## config.mk

```make
export PLATFORM = ihp-sg13g2
export DESIGN_NAME = mul_nbit
export DESIGN_NICKNAME = d
export VERILOG_FILES = /design/src/rtl/mul_nbit.sv
export SDC_FILE = /design/constraint.sdc
export NUM_CORES = 1
export LEC_CHECK = 0
export ABC_AREA = 0
export BUFFER_PORTS_ARGS = -buffer_cell sg13g2_buf_2
export CAP_MARGIN = 20
export CORE_ASPECT_RATIO = 0.9
export CORE_MARGIN = 25
export CORE_UTILIZATION = 40
export DETAILED_ROUTE_END_ITERATION = 12
export PLACE_DENSITY = 0.67
export SYNTH_ARGS = -nofsm -noshare
export SYNTH_HDL_FRONTEND = slang
export SYNTH_SLANG_ARGS = --single-unit
export TNS_END_PERCENT = 10
```

## constraint.sdc

```tcl
create_clock -name Clock -period 4.1 [get_ports Clock]
set_input_delay 0.82 -clock Clock [delete_from_list [all_inputs] [get_ports Clock]]
set_output_delay 0.82 -clock Clock [all_outputs]
set_load 0.005 [all_outputs]
```

## src/rtl/mul_nbit.sv

```systemverilog
// ----------------------------------------------------------------------------
// mul_nbit -- sequential shift-add unsigned multiplier
//
// Free-running engine: one LOAD cycle samples the operands, then n RUN cycles
// each retire one multiplier bit. The finished product is published on the
// last RUN cycle and held until the next completion, so the result refreshes
// every n+1 cycles. Only the registered product is visible; the partial
// accumulator never reaches the output.
//
// Parameters
//   n : operand width in bits
//   m : iteration-counter width, 2^m >= n
//
// Ports
//   Clock   in   1    sole clock, rising-edge
//   rst     in   1    synchronous active-low reset
//   product out  2n   registered product {high word, low word}
//   src0    in   n    unsigned multiplicand (sampled at LOAD)
//   src1    in   n    unsigned multiplier   (sampled at LOAD)
// ----------------------------------------------------------------------------
module mul_nbit #(
    parameter int n = 32,
    parameter int m = 5
) (
    input  logic             Clock,
    input  logic             rst,
    output logic [2*n-1:0]   product,
    input  logic [n-1:0]     src0,
    input  logic [n-1:0]     src1
);

    typedef enum logic {
        LOAD = 1'b0,
        RUN  = 1'b1
    } phase_t;

    // Counter value on the final RUN iteration.
    localparam logic [m-1:0] LAST_COUNT = m'(n - 1);

    phase_t           r_phase;
    logic [n-1:0]     r_mcand;
    logic [n-1:0]     r_mplier;
    logic [2*n-1:0]   r_acc;
    logic [m-1:0]     r_count;
    logic [2*n-1:0]   r_product;

    logic [2*n-1:0]   w_mcand_ext;
    logic [2*n-1:0]   w_addend;
    logic [2*n-1:0]   w_acc_sum;

    // The multiplicand stays put; instead it is weighted by the iteration
    // number, which equals the bit position of the multiplier bit now at the
    // LSB. Everything is 2n wide, so the sum cannot overflow.
    assign w_mcand_ext = {{n{1'b0}}, r_mcand};
    assign w_addend    = r_mplier[0] ? (w_mcand_ext << r_count) : '0;
    assign w_acc_sum   = r_acc + w_addend;

    always_ff @(posedge Clock) begin
        if (!rst) begin
            r_phase   <= LOAD;
            r_acc     <= '0;
            r_count   <= '0;
            r_product <= '0;
        end else begin
            case (r_phase)
                LOAD: begin
                    r_mcand  <= src0;
                    r_mplier <= src1;
                    r_acc    <= '0;
                    r_count  <= '0;
                    r_phase  <= RUN;
                end
                RUN: begin
                    r_acc    <= w_acc_sum;
                    r_mplier <= r_mplier >> 1;
                    r_count  <= r_count + m'(1);
                    // Publish the sum including this cycle's partial product,
                    // not the stale accumulator.
                    if (r_count == LAST_COUNT) begin
                        r_product <= w_acc_sum;
                        r_phase   <= LOAD;
                    end
                end
                default: r_phase <= LOAD;
            endcase
        end
    end

    assign product = r_product;

endmodule

```

==> impl_metrics.tcl <==
set metrics [dict create \
    finClkSkew_ns 0.00860 \
    cts_tree "done" \
    relSlewSlack_pct 76.3 \
    drtIter0Drc 811 \
    fill_cells 3984 \
    synth_area_um2 26900 \
    multiInputGateArea_um2 14800 \
    period_minus_slack_ns 3.82 \
    crit_path_end_kind "flip-flop" \
    yosysWarnings 1 \
    max_freq_mhz 262 \
    ctsHoldBuffers 0 \
    ys_seq_area_share_pct 36.0 \
    outcome "complete, but fails checks" \
    row_count 64 \
    comb_power_share_pct 12.8 \
    die_height_um 296 \
    grt_pass1_wl_um 91100 \
    dp_hpwl_um 48300 \
    finalCritPeriodShare_pct 93.1 \
    synth_area_leaders "dfrbpq_1 36%, mux2_1 6.3%, mux4_1 5.7%" \
    io_buffers 129 \
    final_cell_mix "198 x dfrbpq_1, 198 x tiehi, 193 x nor2_1, 166 x nand2_1, 149 x o21ai_1" \
    power_frac_seq_pct 53.3 \
    area_growth_pct 11.2 \
    hold_viol_final 0 \
    drive_gt1_share_pct 10.2 \
    violations "max-fanout violations" \
    critical_path_class "flip-flop to flip-flop" \
    die_w_um 324 \
    grtUsageTotal_pct 8.02 \
    clk_pin_slew_ns 0.03 \
    numCtsBuffers 49 \
    crit_fanout 8 \
    fin_ws_ns 0.282 \
    n_tap_cell 0 \
    hp-class "flip-flop to flip-flop" \
    vdd_drop_max_mv 9.84 \
    wire_per_inst_um 28.4 \
    p_leak_uw 2.39 \
    die_area_um2 95800 \
    overflow 0 \
    drv_fanout 1 \
    initial_core_util_pct 40.8 \
    intPower_uw 4180 \
    clockPowerShare_pct 33.8 \
    ys_seq_elements 198 \
    routed_wirelength_um 59300 \
    viasPerCell 6.24 \
    h-tree-depth 5 \
    cp.required_ns 4.34 \
    maxSlewViolCount 0 \
    clkLatencyLatePin_ns 0.39 \
    io_pins 130 \
    grt_pass1_vias 13300 \
    setup_viol 0 \
    yosysTopAreaCell "dfrbpq_1" \
    antenna_found_initial 0 \
    power_density_nw_per_um2 176 \
    cts_buffer_depth 3 \
    grt_max_degree 17 \
    drcViolationCount 0 \
    arrival_ns 4.06 \
    hold-worst-slack_ns 0.277 \
    register_area_um2 9700 \
    synth_cells 1799 \
    yosysTopAreaCellShare_pct 36.0 \
    ys_types 41 \
    drt-pass1-iter-count 5 \
    drv_cap 0 \
    p_sw_uw 1090 \
    antenna_cells 0 \
    vias 13000 \
    core_region_area_um2 66000 \
    start_kind "flip-flop" \
    finalWeightedCongestion 0.543 \
    p_sw_share_pct 20.6 \
    cts_root_buf "buf_8" \
    avgSynthCellArea_um2 15.0 \
    clock_sinks 198 \
    rsz0062_at_grt "yes" \
    pre_cts_slack_ns 0.280 \
    nNetsFinal 2152 \
    worstMarginPinSlew_ns 0.593 \
    ant_nets 0 \
]
-- stage by stage --
| stage | instances | power, uW | setup TNS [ns] | area, um2 | util [%] |
|---|---|---|---|---|---|
| global placement | 2026 | 3480 | 0 | 28300 | 43.0 |
| global route | 2090 | 5460 | -0.00678 | 30000 | 45.4 |
| detailed placement | 2026 | 3490 | 0 | 28300 | 43.0 |
| finish | 2090 | 5270 | 0 | 30000 | 45.4 |
| floorplan | 1996 | 3350 | 0 | 28400 | - |
| CTS | 2081 | 5280 | 0 | 29900 | 45.3 |
-- per-layer routing --
metal / vias to the layer above / global-route usage, % / wire length [um]
Metal1: 6682 / - / -
Metal5: - / 0.0934 / 224
Metal3: 425 / 13.9 / 27900
Metal4: 14 / 0.345 / 2810
Metal2: 5916 / 18.1 / 28300
-- critical path, stage by stage, from the launching register on --
cell,delay (ns)
dfrbpq_1,0.27
buf_1,0.19
buf_1,0.20
mux2_1,0.24
mux4_1,0.30
a221oi_1,0.27
or4_1,0.23
xnor2_1,0.14
nor3_2,0.16
nand4_1,0.21
nand4_1,0.12
a21oi_2,0.05
or4_1,0.24
nand4_1,0.07
nand3_1,0.14
buf_1,0.16
nor4_2,0.16
nor4_2,0.10
nor4_1,0.12
a21oi_1,0.08
xnor2_1,0.13
o21ai_1,0.09
-- final timing paths --
path               startpoint  cells past startpoint     endpoint  slack, ns
hold / removal    product[47]                      2  product[47]       0.28
hold reg to reg   product[47]                      2  product[47]       0.28
setup / recovery   r_count[2]                     21  product[60]       0.28
setup reg to reg   r_count[2]                     21  product[60]       0.28
-- cell usage after synthesis (all sizes together) --
master and instances:
or4 7, nand2 170, mux2 97, nor3 20, a221oi 33, a21oi 131
tiehi 1, a22oi 50, a21o 35, dfrbpq 198, xnor2 84, inv 62
and3 17, nand3 38, mux4 40, nor2 195, nor4 15, xor2 39
or2 20, and2 52, and4 3, nor2b 55, buf 220, o21ai 149
nand4 20, or3 8, nand3b 8, nand2b 32
-- sequential cells by signal (all words and copies together) (netlist names) --
| signal | flops |
|---|---|
| product | 64 |
| r_mplier | 32 |
| r_count | 5 |
| r_phase | 1 |
| r_acc | 64 |
| r_mcand | 32 |
-- final cells by class --
class / instances / share of cell area, %
multi-input combinational: 1318 / 49.5
inverter: 62 / 1.14
clock inverter: 6 / 0.109
tie: 198 / 4.80
sequential: 198 / 32.4
clock buffer: 49 / 5.02
timing repair buffer: 259 / 7.09
-- cells by family (layout without fill, tap and decap cells) --
| family | after synthesis | in the layout | synth area share, % |
|---|---|---|---|
| xor gates and xnor gates | 123 | 123 | 6.63 |
| buffers and inverters | 282 | 376 | 8.96 |
| AOI/OAI and AO/OA | 398 | 398 | 14.9 |
| muxes | 137 | 137 | 12.2 |
| and+or+nand+nor | 660 | 660 | 21.2 |
| DFF | 198 | 198 | 36.0 |
| other | 1 | 198 | 0.0270 |
-- power groups by stage --
| stage | clock [uW] | combinational (uW) | sequential, uW |
|---|---|---|---|
| detailed placement | 0 | 660 | 2830 |
| finish | 1780 | 676 | 2810 |
| CTS | 1810 | 664 | 2810 |
| floorplan | 0 | 578 | 2770 |
| global placement | 0 | 648 | 2830 |
| global route | 1900 | 739 | 2820 |
-- timing repair --
item,4_1_cts,5_1_grt
setup buffers,0,9
hold endpoints to repair,0,0
setup endpoints to repair,0,8
gates resized for setup,0,0
Power figures use the tool's default switching activity.
